File: src/rtl/fifo_rst_pkg.sv
// Shared definitions for the FIFO reset sequencer: state encodings, STATE_OUT decode
// and a constant helper used for counter sizing.
package fifo_rst_pkg;

  typedef enum logic [2:0] {
    ST_WAIT_LOCK = 3'd0,
    ST_HOLD_RST  = 3'd1,
    ST_WAIT_DONE = 3'd2,
    ST_RUN       = 3'd3,
    ST_FLT       = 3'd4
  } state_t;

  // Any unused code is treated as WAIT_LOCK so a corrupted state register self-recovers.
  function automatic state_t state_decode(input logic [2:0] code);
    case (code)
      3'd1:    return ST_HOLD_RST;
      3'd2:    return ST_WAIT_DONE;
      3'd3:    return ST_RUN;
      3'd4:    return ST_FLT;
      default: return ST_WAIT_LOCK;
    endcase
  endfunction

  function automatic int max3(input int a, input int b, input int c);
    int m;
    m = (a > b) ? a : b;
    return (m > c) ? m : c;
  endfunction

endpackage

File: src/rtl/sync_2ff.sv
// Single-bit two-flop synchronizer with asynchronous active-high reset to 0.
module sync_2ff (
  input  logic CLK,
  input  logic RST,
  input  logic i_d,
  output logic o_q
);

  logic r_meta;
  logic r_sync;

  // NOTE: sequential state uses non-blocking assignments so every flop samples pre-edge values.
  always_ff @(posedge CLK or posedge RST) begin
    if (RST) begin
      r_meta <= 1'b0;
      r_sync <= 1'b0;
    end else begin
      r_meta <= i_d;
      r_sync <= r_meta;
    end
  end

  assign o_q = r_sync;

endmodule

File: src/rtl/fifo_rst_sequencer.sv
// Qualifies MMCM lock, sequences the downstream FIFO reset FSM and reports READY/FAULT.
// Optional timeout retries are built when FIFO_RST_SEQ_RETRY_EN is defined.
module fifo_rst_sequencer
  import fifo_rst_pkg::*;
#(
  parameter int LOCK_STABLE_CYC  = 256,
  parameter int RST_HOLD_CYC     = 16,
  parameter int DONE_TIMEOUT_CYC = 64,
  parameter int MAX_RETRY        = 3
) (
  input  logic       CLK,
  input  logic       RST,
  input  logic       LOCKED,
  input  logic       SOFT_RST_REQ,
  input  logic       FIFO_DONE,
  output logic       SEQ_RST,
  output logic       READY,
  output logic       FAULT,
  output logic [2:0] STATE_OUT
);

  localparam int CNT_W = $clog2(max3(LOCK_STABLE_CYC, RST_HOLD_CYC, DONE_TIMEOUT_CYC) + 1);
  localparam logic [CNT_W-1:0] STAB_LAST = CNT_W'(LOCK_STABLE_CYC - 1);
  localparam logic [CNT_W-1:0] HOLD_LAST = CNT_W'(RST_HOLD_CYC - 1);
  localparam logic [CNT_W-1:0] TMO_LAST  = CNT_W'(DONE_TIMEOUT_CYC - 1);

  if (RST_HOLD_CYC < 2 || LOCK_STABLE_CYC < 1 || DONE_TIMEOUT_CYC < 1 || MAX_RETRY < 0) begin : g_param_check
    $error("fifo_rst_sequencer: illegal parameter value");
  end

  logic             w_locked_s;
  logic [2:0]       r_state;
  logic [CNT_W-1:0] r_cnt;
  logic             r_fault;
  logic             r_seq_rst;
  logic             r_ready;
  state_t           w_state_cur;
  state_t           w_state_nxt;
  logic [CNT_W-1:0] w_cnt_nxt;
  logic             w_fault_nxt;
  logic             w_seq_rst_nxt;
  logic             w_ready_nxt;

`ifdef FIFO_RST_SEQ_RETRY_EN
  localparam int RETRY_W = (MAX_RETRY < 1) ? 1 : $clog2(MAX_RETRY + 1);
  localparam logic [RETRY_W-1:0] RETRY_MAX = RETRY_W'(MAX_RETRY);
  logic [RETRY_W-1:0] r_retry_cnt;
  logic [RETRY_W-1:0] w_retry_nxt;
`endif

  sync_2ff u_lock_sync (
    .CLK (CLK),
    .RST (RST),
    .i_d (LOCKED),
    .o_q (w_locked_s)
  );

  assign w_state_cur = state_decode(r_state);

  // One shared counter: stability count, hold count or timeout count depending on state.
  // NOTE: every output of this block gets a default first, so no path can infer a latch.
  always_comb begin
    w_state_nxt = w_state_cur;
    w_cnt_nxt   = r_cnt;
    w_fault_nxt = r_fault;
`ifdef FIFO_RST_SEQ_RETRY_EN
    w_retry_nxt = r_retry_cnt;
`endif

    if (w_state_cur != ST_WAIT_LOCK && !w_locked_s) begin
      w_state_nxt = ST_WAIT_LOCK;
      w_cnt_nxt   = '0;
`ifdef FIFO_RST_SEQ_RETRY_EN
      w_retry_nxt = '0;
`endif
    end else if (SOFT_RST_REQ &&
                 (w_state_cur inside {ST_WAIT_DONE, ST_RUN, ST_FLT})) begin
      w_state_nxt = ST_HOLD_RST;
      w_cnt_nxt   = '0;
      w_fault_nxt = 1'b0;
`ifdef FIFO_RST_SEQ_RETRY_EN
      w_retry_nxt = '0;
`endif
    end else begin
      case (w_state_cur)
        ST_WAIT_LOCK: begin
          if (!w_locked_s) begin
            w_cnt_nxt = '0;
          end else if (r_cnt == STAB_LAST) begin
            w_state_nxt = ST_HOLD_RST;
            w_cnt_nxt   = '0;
          end else begin
            w_cnt_nxt = r_cnt + CNT_W'(1);
          end
        end
        ST_HOLD_RST: begin
          if (r_cnt == HOLD_LAST) begin
            w_state_nxt = ST_WAIT_DONE;
            w_cnt_nxt   = '0;
          end else begin
            w_cnt_nxt = r_cnt + CNT_W'(1);
          end
        end
        ST_WAIT_DONE: begin
          if (FIFO_DONE) begin
            w_state_nxt = ST_RUN;
            w_cnt_nxt   = '0;
`ifdef FIFO_RST_SEQ_RETRY_EN
            w_retry_nxt = '0;
`endif
          end else if (r_cnt == TMO_LAST) begin
            w_cnt_nxt = '0;
`ifdef FIFO_RST_SEQ_RETRY_EN
            if (r_retry_cnt < RETRY_MAX) begin
              w_retry_nxt = r_retry_cnt + RETRY_W'(1);
              w_state_nxt = ST_HOLD_RST;
            end else begin
              w_state_nxt = ST_FLT;
              w_fault_nxt = 1'b1;
            end
`else
            w_state_nxt = ST_FLT;
            w_fault_nxt = 1'b1;
`endif
          end else begin
            w_cnt_nxt = r_cnt + CNT_W'(1);
          end
        end
        ST_RUN: begin
          if (!FIFO_DONE) begin
            w_state_nxt = ST_FLT;
            w_fault_nxt = 1'b1;
          end
        end
        ST_FLT: begin
          w_fault_nxt = 1'b1;
        end
        default: begin
          w_state_nxt = ST_WAIT_LOCK;
          w_cnt_nxt   = '0;
        end
      endcase
    end

    // Outputs are decoded from the next state so they change in the same cycle as STATE_OUT.
    w_seq_rst_nxt = (w_state_nxt == ST_WAIT_LOCK) || (w_state_nxt == ST_HOLD_RST);
    w_ready_nxt   = (w_state_nxt == ST_RUN);
  end

  always_ff @(posedge CLK or posedge RST) begin
    if (RST) begin
      r_state   <= ST_WAIT_LOCK;
      r_cnt     <= '0;
      r_fault   <= 1'b0;
      r_seq_rst <= 1'b1;
      r_ready   <= 1'b0;
    end else begin
      r_state   <= w_state_nxt;
      r_cnt     <= w_cnt_nxt;
      r_fault   <= w_fault_nxt;
      r_seq_rst <= w_seq_rst_nxt;
      r_ready   <= w_ready_nxt;
    end
  end

`ifdef FIFO_RST_SEQ_RETRY_EN
  always_ff @(posedge CLK or posedge RST) begin
    if (RST) begin
      r_retry_cnt <= '0;
    end else begin
      r_retry_cnt <= w_retry_nxt;
    end
  end
`endif

  assign SEQ_RST   = r_seq_rst;
  assign READY     = r_ready;
  assign FAULT     = r_fault;
  assign STATE_OUT = r_state;

endmodule
File: config.mk
export PLATFORM = ihp-sg13g2
export DESIGN_NAME = fifo_rst_sequencer
export DESIGN_NICKNAME = d
export VERILOG_FILES = /design/src/rtl/fifo_rst_pkg.sv /design/src/rtl/sync_2ff.sv /design/src/rtl/fifo_rst_sequencer.sv
export SDC_FILE = /design/constraint.sdc
export NUM_CORES = 1
export LEC_CHECK = 0
export ABC_CLOCK_PERIOD_IN_PS = 2700
export BUFFER_PORTS_ARGS = -buffer_cell sg13g2_buf_2
export CAP_MARGIN = 10
export CORE_AREA = 35 35 98 101
export DETAILED_ROUTE_END_ITERATION = 10
export DIE_AREA = 0 0 133 136
export GPL_TIMING_DRIVEN = 0
export PLACE_DENSITY = 0.79
export SYNTH_ARGS = -nofsm -noshare
export SYNTH_HDL_FRONTEND = slang
export SYNTH_SLANG_ARGS = --single-unit
File: constraint.sdc
create_clock -name CLK -period 2.7 [get_ports CLK]
set_input_delay 0.27 -clock CLK [delete_from_list [all_inputs] [get_ports CLK]]
set_output_delay 0.27 -clock CLK [all_outputs]
set_load 0.005 [all_outputs]
==> out/metrics.yaml, run 1 <==
grt:
  grt_usage_pct: 2.911
  antenna_found_initial: 0
  grt_pass1_wl_microns: 5976
  grt_pass1_vias: 1004
  grt-ovfl-total: 0
  grt_start_max_net_pins: 9
clocking:
  cts_setup_buffers: 0
  tritoncts: "built"
  clkLatencyLatePin_ns: 0.19
  cts-root-buf: "buf_2"
  cts_buffers: 5
  hold_buffers: 0
  ctsLongestPathBuffers: 2
  cts_resized: 0
  h-tree-depth: 2
  cts.clk_slew.worst_paths_ns: 0.06
  cts_sinks: 17
yosys:
  syn-num-nets: 136
  synthCells: 131
  synth_cell_type_count: 27
  synth_seq_cells: 17
  yosysSeqAreaShare_pct: 42.78
  synth_area_per_cell_sq_um: 14.86
  syn_area_sq_um: 1947
  yosys_warnings: 1
place:
  dpl_cell_area_sq_um: 2103
  placement.setup.worst_slack_ns: 1.283
  port_buffers: 10
  placed_cells: 150
  dp_hpwl_microns: 2936
  gp_congestion: 0.4747
floorplanning:
  n_tap_cell: 0
  rows: 16
  initial_core_util_pct: 51.19
  core_sq_um: 3803
  die_w_microns: 133
  die_y_microns: 136
  ioPinCount: 11
  die_area_sq_um: 18090
finish:
  design_area_sq_um: 2165
  fin_cells: 158
  fin_nets: 162
  register_area_sq_um: 832.8
  syn_to_final_growth_pct: 11.18
  fin_util_pct: 56.92
  mostFrequentLayoutCell: "buf_2"
  final_cell_mix: "19 x buf_2, 17 x dfrbpq_1, 14 x nor2_1"
  drive_gt1_share_pct: 13.92
  nFillCells: 223
  antennaDiodeCount: 0
  multiInputGateArea_sq_um: 996.1
sta:
  slew_headroom_pct: 89.67
  fin_tns_setup_ns: 0
  drv_fanout: 0
  skew_ns: 0.009141
  holdWs_ns: 0.1661
  period_share_pct: 54.67
  fmax_ghz: 0.6775
  timing.final.ws_setup_ns: 1.224
  tightest_slew_ns: 0.2590
  finalCriticalPeriod_ns: 1.476
  slew_violations: 0
  hold_violations: 0
  rsz0062_at_grt: "no"
  setup_viol: 0
setup_path:
  critPathLaunchType: "flip-flop"
  crit_slowest_cell: "dfrbpq_1"
  critPathKind: "reg2reg"
  rr_worst_depth: 9
  path_max_fanout: 8
  crit_top_cell: "buf_1"
  endpoint_kind: "flip-flop"
  path_cells: "buf_4, buf_1, nor2_1, a21oi_1, nand2_1, buf_2, buf_1, nor4_1, a21o_1"
  crit_arrival_ns: 1.55
  crit_path_max_incr_delay_ns: 0.20
  required_ns: 2.77
detailed_routing:
  postRouteAntennaNets: 0
  wirelength_microns: 3665
  drtIter0Drc: 77
  dr.pass1.iters: 4
  routed-wl-metal3_microns: 1683
  drc_errors: 0
  via_per_inst: 6.348
  wl_metal4_microns: 89
  avgRoutedWirePerCell_microns: 23.20
  vias: 1003
  wl_metal2_microns: 1892
min_path:
  min_path_type: "in2reg"
  min_path_cells: 1
power:
  p_per_area_nw_per_um2: 214.2
  power_leakage_nw: 110.7
  vdd_drop_max_mv: 1.401
  power_uw: 463.6
flow_run:
  cap_violations: 0
run_status:
  outcome: "finished, final reports clean"
==> state kept, by name, indices dropped and copies added (netlist names) <==
| signal | count |
|---|---|
| u_lock_sync.o_q | 1 |
| STATE_OUT | 3 |
| r_cnt | 9 |
| u_lock_sync.r_meta | 1 |
| READY | 1 |
| FAULT | 1 |
| SEQ_RST | 1 |
==> worst paths after layout <==
check | start | endpoint | slack, ns
max | STATE_OUT[1] | r_cnt[3] | 1.22
min | LOCKED | u_lock_sync.r_meta | 0.17
max reg2reg | STATE_OUT[1] | r_cnt[3] | 1.22
min reg2reg | u_lock_sync.r_meta | u_lock_sync.o_q | 0.20
max in group asynchronous | RST | r_cnt[8] | 1.92
min in group asynchronous | RST | FAULT | 0.47
==> kinds of logic after synthesis <==
logic type | Yosys count | synth area share, %
compound gates | 38 | 20.49
xor+xnor | 1 | 0.7457
buf+inv | 14 | 6.059
flops | 17 | 42.78
mux | 3 | 2.796
simple gates | 58 | 27.12
==> cell usage after synthesis (all sizes together) <==
master	number	area share [%]
dfrbpq	17	43
nor2	14	5.2
o21ai	13	6.1
a21oi	10	4.9
and2	8	3.7
inv	8	2.2
a22oi	7	3.9
buf	6	3.8
nand2	6	2.2
nor2b	6	2.8
a21o	4	2.6
a221oi	4	3.0
nand2b	4	1.9
nor3	4	1.9
mux2	3	2.8
or2	3	1.4
and3	2	1.3
and4	2	1.5
nand3	2	0.93
nand3b	2	1.3
nand4	2	1.1
or3	2	1.3
nor4	1	0.56
xnor2	1	0.75
==> power by group <==
part	switching, mW	total [mW]	internal, mW
combinational	0.0122	0.0220	0.00977
sequential	0.00314	0.346	0.342
clock	0.0559	0.0960	0.0400
total	0.0712	0.464	0.392
==> critical path: cells and delay by family (launching register included) <==
kind	cells	cell delay, ns
buf+inv	4	0.50
simple gates	3	0.42
compound gates	2	0.25
flops	1	0.20
==> per-layer routing <==
metal   GRT usage, %  part of all wire [%]
Metal4             0                   2.4
Metal2         6.922                    52
Metal5             0                     0
Metal3         4.944                    46
==> layout make-up <==
type	count	area share, %
Inverter	8	2.012
Sequential cell	17	38.47
Timing Repair Buffer	19	7.209
Multi-Input combinational cell	100	46.02
Clock buffer	5	2.096
Clock inverter	3	0.7544
Buffer	6	3.437
Note: power is estimated with default switching activity, not from simulation.
==> run 2, diff against run 1 <==
ABC_CLOCK_PERIOD_IN_PS = 1300   (was 2700)
PLACE_DENSITY = 0.82   (was 0.79)
clock period = 1.3 ns   (was 2.7 ns; I/O delays follow)
==> run 2 against run 1 <==
Compared with the run above:
- power is 110% higher
- sequential share of layout area is 2.3 points lower
- combinational power is 140% higher
- non-clock buffer count is 10 higher
- core utilization is 4.5 points higher
- critical path type unchanged
- critical endpoint is now SEQ_RST
- largest power group unchanged
==> out/metrics.yaml, run 2 (synthesized netlist as in run 1, its figures left out) <==
run_status:
  outcome: "finished, final reports clean"
place:
  port_buffers: 10
  placed_cells: 150
  dp_hpwl_microns: 2888
  gp_congestion: 0.4718
finish:
  nFillCells: 200
  largest_reg_flops: 9
  fin_cells: 168
  final_cell_mix: "20 x buf_2, 13 x o21ai_1, 13 x nor2_1"
  mostFrequentLayoutCell: "buf_2"
  largest_register: "r_cnt"
  drive_gt1_share_pct: 23.21
  antennaDiodeCount: 0
  fin_nets: 172
  syn_to_final_growth_pct: 19.94
  fin_util_pct: 61.40
setup_path:
  endpoint_kind: "flip-flop"
  cpLargestDelayFamily: "simple AND/OR/NAND/NOR gates"
  critPathLaunchType: "flip-flop"
  crit_buf_inv: 2
  path_cells: "and4_1, buf_8, buf_4, nand3_1, a22oi_1, a21oi_2, or2_1"
  cp.depth: 7
  required_ns: 1.38
  crit_arrival_ns: 1.33
  rr_worst_depth: 7
  critPathKind: "reg2reg"
  crit_slowest_cell: "dfrbpq_2"
  path_max_fanout: 8
  crit_path_max_incr_delay_ns: 0.21
clocking:
  ctsLongestPathBuffers: 2
  clkLatencyLatePin_ns: 0.19
  cts_buffers: 5
  cts_sinks: 17
  h-tree-depth: 2
  tritoncts: "built"
  cts.clk_slew.worst_paths_ns: 0.06
  cts-root-buf: "buf_2"
grt:
  grt_pass1_wl_microns: 6120
  antenna_found_initial: 0
  grt_start_max_net_pins: 9
  grt_pass1_vias: 1015
  grt_usage_pct: 2.961
  grt-ovfl-total: 0
floorplanning:
  die_y_microns: 136
  ioPinCount: 11
  rows: 16
  initial_core_util_pct: 51.19
  die_w_microns: 133
  core_sq_um: 3803
  die_area_sq_um: 18090
  n_tap_cell: 0
detailed_routing:
  drc_errors: 0
  wirelength_microns: 3942
  dr.pass1.iters: 4
  via_per_inst: 6.655
  avgRoutedWirePerCell_microns: 23.46
  vias: 1118
  drtIter0Drc: 83
  postRouteAntennaNets: 0
sta:
  fin_tns_setup_ns: 0
  setup_viol: 0
  skew_ns: 0.006452
  hold_violations: 0
  slew_violations: 0
  finalCriticalPeriod_ns: 1.254
  period_share_pct: 96.42
  fmax_ghz: 0.7978
  drv_fanout: 0
  slew_headroom_pct: 90.75
  tightest_slew_ns: 0.2320
flow_run:
  cap_violations: 0
min_path:
  min_path_cells: 2
  min_path_type: "in2reg"
power:
  p_per_area_nw_per_um2: 418.7
  vdd_drop_max_mv: 3.329
  power_leakage_nw: 105.0
-- run 2: path summary, 6_finish.rpt --
| path | startpoint | end | slack (ns) |
|---|---|---|---|
| worst min-delay path | SOFT_RST_REQ | FAULT | 0.13 |
| worst min register to register | u_lock_sync.r_meta | u_lock_sync.o_q | 0.20 |
| worst max-delay path | r_cnt[0] | SEQ_RST | 0.05 |
| min in group asynchronous | RST | r_cnt[5] | 0.32 |
| worst max register to register | r_cnt[0] | SEQ_RST | 0.05 |
| max in group asynchronous | RST | READY | 0.67 |
-- run 2: repair_timing --
item / in CTS / in global routing
setup buffers: 2 / 7
cloned: 0 / 0
hold buffers: 0 / 1
pin swaps: 2 / 6
gates resized for setup: 8 / 13
hold endpoints to repair: 0 / 1
endpoints found under the setup margin: 12 / 12
-- run 2: through the flow --
step / hold slack (ns) / power [mW] / setup WS, ns / area (sq um)
after detailed placement: 0.1871 / 0.7740 / -0.1280 / 2103
after CTS: 0.01355 / 0.9722 / 0.009355 / 2206
final: 0.1314 / 0.9777 / 0.04648 / 2335
after floorplan: 0.1622 / 0.7569 / 0.2517 / 1947
after global placement: 0.1907 / 0.7685 / 0.1088 / 2038
after global routing: 0.1217 / 1.007 / -0.002938 / 2335
-- run 2: power breakdown --
group	switching, mW	internal (mW)
Clock	0.121	0.0832
Sequential	0.00601	0.713
Combinational	0.0288	0.0250
-- run 2: layout make-up --
type | count | area (sq um) | area share [%]
plain buffers | 6 | 74.39 | 3.186
clock buffers | 5 | 45.36 | 1.943
multi-input cells | 100 | 1020 | 43.67
repair buffers | 29 | 292.1 | 12.51
flip-flops and latches | 17 | 843.7 | 36.13
clock inverters | 3 | 16.33 | 0.6993
inverters | 8 | 43.55 | 1.865
-- run 2: routing by layer --
| metal | wire length, microns | part of all wire [%] | GRT usage, % |
|---|---|---|---|
| Metal2 | 2055 | 52 | 7.556 |
| Metal3 | 1684 | 43 | 4.632 |
| Metal4 | 202 | 5.1 | 0 |
| Metal5 | 0 | 0 | 0 |
==> run 3, diff against run 2 <==
PLACE_DENSITY = 0.8   (was 0.82)
SYNTH_HIERARCHICAL = 1   (was not set)
==> run 3 against run 2 <==
Compared with the run above:
- maximum frequency increased by 3.1%
- wire length is 11% lower
- register-to-register slack gained 0.04 ns
- cell area down 4.9%
- sequential cell count did not move
- sequential power fell by 0.8%
- core utilization down 3.0 points
- global-route usage down 0.24 points
- critical path type unchanged
- critical endpoint unchanged
- largest cell class unchanged
- largest power group unchanged
==> out/metrics.yaml, run 3 <==
yosys:
  yosysTopAreaCellShare_pct: 44.22
  yosysSeqAreaShare_pct: 44.22
  synth_cell_type_count: 31
  synth_top_area_cell: "dfrbpq_1"
  synth.most_common_cell: "dfrbpq_1"
  yosys_warnings: 4
  synth_common_cells: "17 x dfrbpq_1, 14 x a21oi_1, 12 x inv_1"
  synth_xor_area_share_pct: 1.542
  synthFlopType: "dfrbpq_1"
  synth_area_per_cell_sq_um: 14.95
  synthMuxAreaShare_pct: 0.9634
  synth_seq_cells: 17
  synth-simple-area-share_pct: 26.49
  syn-num-nets: 131
  synth-compound-area-share_pct: 18.40
  synth_comb_area_leader: "simple AND/OR/NAND/NOR gates"
  syn_area_sq_um: 1883
  synthTopCellsByArea: "dfrbpq_1 44%, a21oi_1 6.7%, inv_1 3.5%, o21ai_1 3.4%, a221oi_1 3.1%"
  synthCells: 126
detailed_routing:
  dr.pass1.iters: 4
  vias: 994
  via_per_inst: 6.136
  drtIter0Drc: 65
  wirelength_microns: 3504
  postRouteAntennaNets: 0
  avgRoutedWirePerCell_microns: 21.63
  drc_errors: 0
finish:
  fin_util_pct: 58.40
  mostFrequentLayoutCell: "buf_2"
  final_cell_mix: "21 x buf_2, 15 x inv_1, 14 x dfrbpq_1, 14 x a21oi_1, 13 x buf_1"
  largest_reg_flops: 9
  largest_register: "r_cnt"
  syn_to_final_growth_pct: 17.92
  fin_nets: 166
  antennaDiodeCount: 0
  drive_gt1_share_pct: 21.60
grt:
  grt_start_max_net_pins: 9
  grt_pass1_wl_microns: 5558
  grt_pass1_vias: 954
  grt_usage_pct: 2.723
  antenna_found_initial: 0
  grt-ovfl-total: 0
sta:
  skew_ns: 0.009698
  fmax_ghz: 0.8224
  tightest_slew_ns: 0.2340
  rsz0062_at_grt: "no"
  hold_violations: 0
  slew_violations: 0
  fin_tns_setup_ns: 0
  finalCriticalPeriod_ns: 1.216
  setup_viol: 0
  drv_fanout: 0
  slew_headroom_pct: 90.67
  period_share_pct: 93.54
place:
  port_buffers: 10
  gp_congestion: 0.4765
  dp_hpwl_microns: 2589
floorplanning:
  initial_core_util_pct: 49.52
  die_w_microns: 133
  core_sq_um: 3803
  n_tap_cell: 0
  die_y_microns: 136
  ioPinCount: 11
  rows: 16
  die_area_sq_um: 18090
flow_run:
  cap_violations: 0
clocking:
  cts_sinks: 17
  cts_buffers: 5
  h-tree-depth: 2
  cts-root-buf: "buf_2"
  ctsLongestPathBuffers: 2
  cts.clk_slew.worst_paths_ns: 0.06
  tritoncts: "built"
  clkLatencyLatePin_ns: 0.19
min_path:
  min_path_type: "in2reg"
setup_path:
  crit_arrival_ns: 1.29
  endpoint_kind: "flip-flop"
  critPathLaunchType: "flip-flop"
  critPathKind: "reg2reg"
  path_max_fanout: 8
  required_ns: 1.37
power:
  power_leakage_nw: 109.4
  p_per_area_nw_per_um2: 434.8
  vdd_drop_max_mv: 5.890
run_status:
  outcome: "finished, final reports clean"
[run 3: cell count changes after synthesis, moves of 3 or more]
| cell | before | now |
|---|---|---|
| o21ai_1 | 13 | 7 |
| a21oi_1 | 9 | 14 |
| inv_1 | 8 | 12 |
| nand4_1 | 2 | 5 |
| nor2_1 | 14 | 6 |
| a22oi_1 | 7 | 3 |
[run 3: final timing paths]
path / from / end / slack, ns / cells after the start
min: SOFT_RST_REQ / FAULT / 0.11 / 2
min reg2reg: u_lock_sync/r_meta / u_lock_sync/o_q / 0.21 / 0
min in group asynchronous: RST / u_lock_sync/o_q / 0.14 / 2
max in group asynchronous: RST / READY / 0.60 / 4
max reg2reg: r_cnt[3] / SEQ_RST / 0.08 / 7
max: r_cnt[3] / SEQ_RST / 0.08 / 7
[run 3: area by class of cell]
type                            count  area, sq um
Buffer                              5        59.88
Clock buffer                        5        45.36
Clock inverter                      3        16.33
Fill cell                         214         1582
Inverter                           14        83.46
Multi-Input combinational cell     89        896.3
Sequential cell                    17        838.3
Timing Repair Buffer               29        281.2
[run 3: power breakdown]
group | switching (mW) | internal, mW
registers | 0.00462 | 0.708
logic | 0.0275 | 0.0230
clock network | 0.119 | 0.0833
total | 0.151 | 0.815
[run 3: critical path, stage by stage, from the launching register on]
cell	delay (ns)
dfrbpq_2	0.21
and4_1	0.19
buf_8	0.08
buf_4	0.10
nand3_1	0.11
a22oi_1	0.16
and4_1	0.18
or2_1	0.08
[run 3: timing repair]
item                                    4_1_cts  5_1_grt
endpoints found under the hold margin         0        1
pin swaps                                     3        6
endpoints found under the setup margin        8        9
setup buffers                                 5        7
hold buffers                                  0        1
gates resized for setup                       7        6
[run 3: stage by stage]
stage	instance area [sq um]	total power [mW]	instances	hold WS [ns]	worst slack, ns
6_report	2221	0.9657	162	0.1144	0.08399
4_1_cts	2139	0.9654	156	0.005244	0.01294
3_5_place_dp	2032	0.7615	144	0.1924	-0.1194
5_1_grt	2221	0.9963	162	0.1039	0.006938
3_3_place_gp	1974	0.7556	136	0.1885	0.1348
2_1_floorplan	1883	0.7452	126	0.1622	0.2644
[run 3: logic make-up after synthesis]
group                     after synthesis
AOI/OAI and AO/OA                      33
buffers and inverters                  20
xor gates and xnor gates                2
and+or+nand+nor                        53
muxes                                   1
DFF                                    17
[run 3: layer usage]
metal,routed length [microns],vias up,GRT usage [%]
Metal3,1531,42,4.319
Metal5,0,-,0
Metal2,1762,433,6.871
Metal1,-,519,-
Metal4,210,0,0
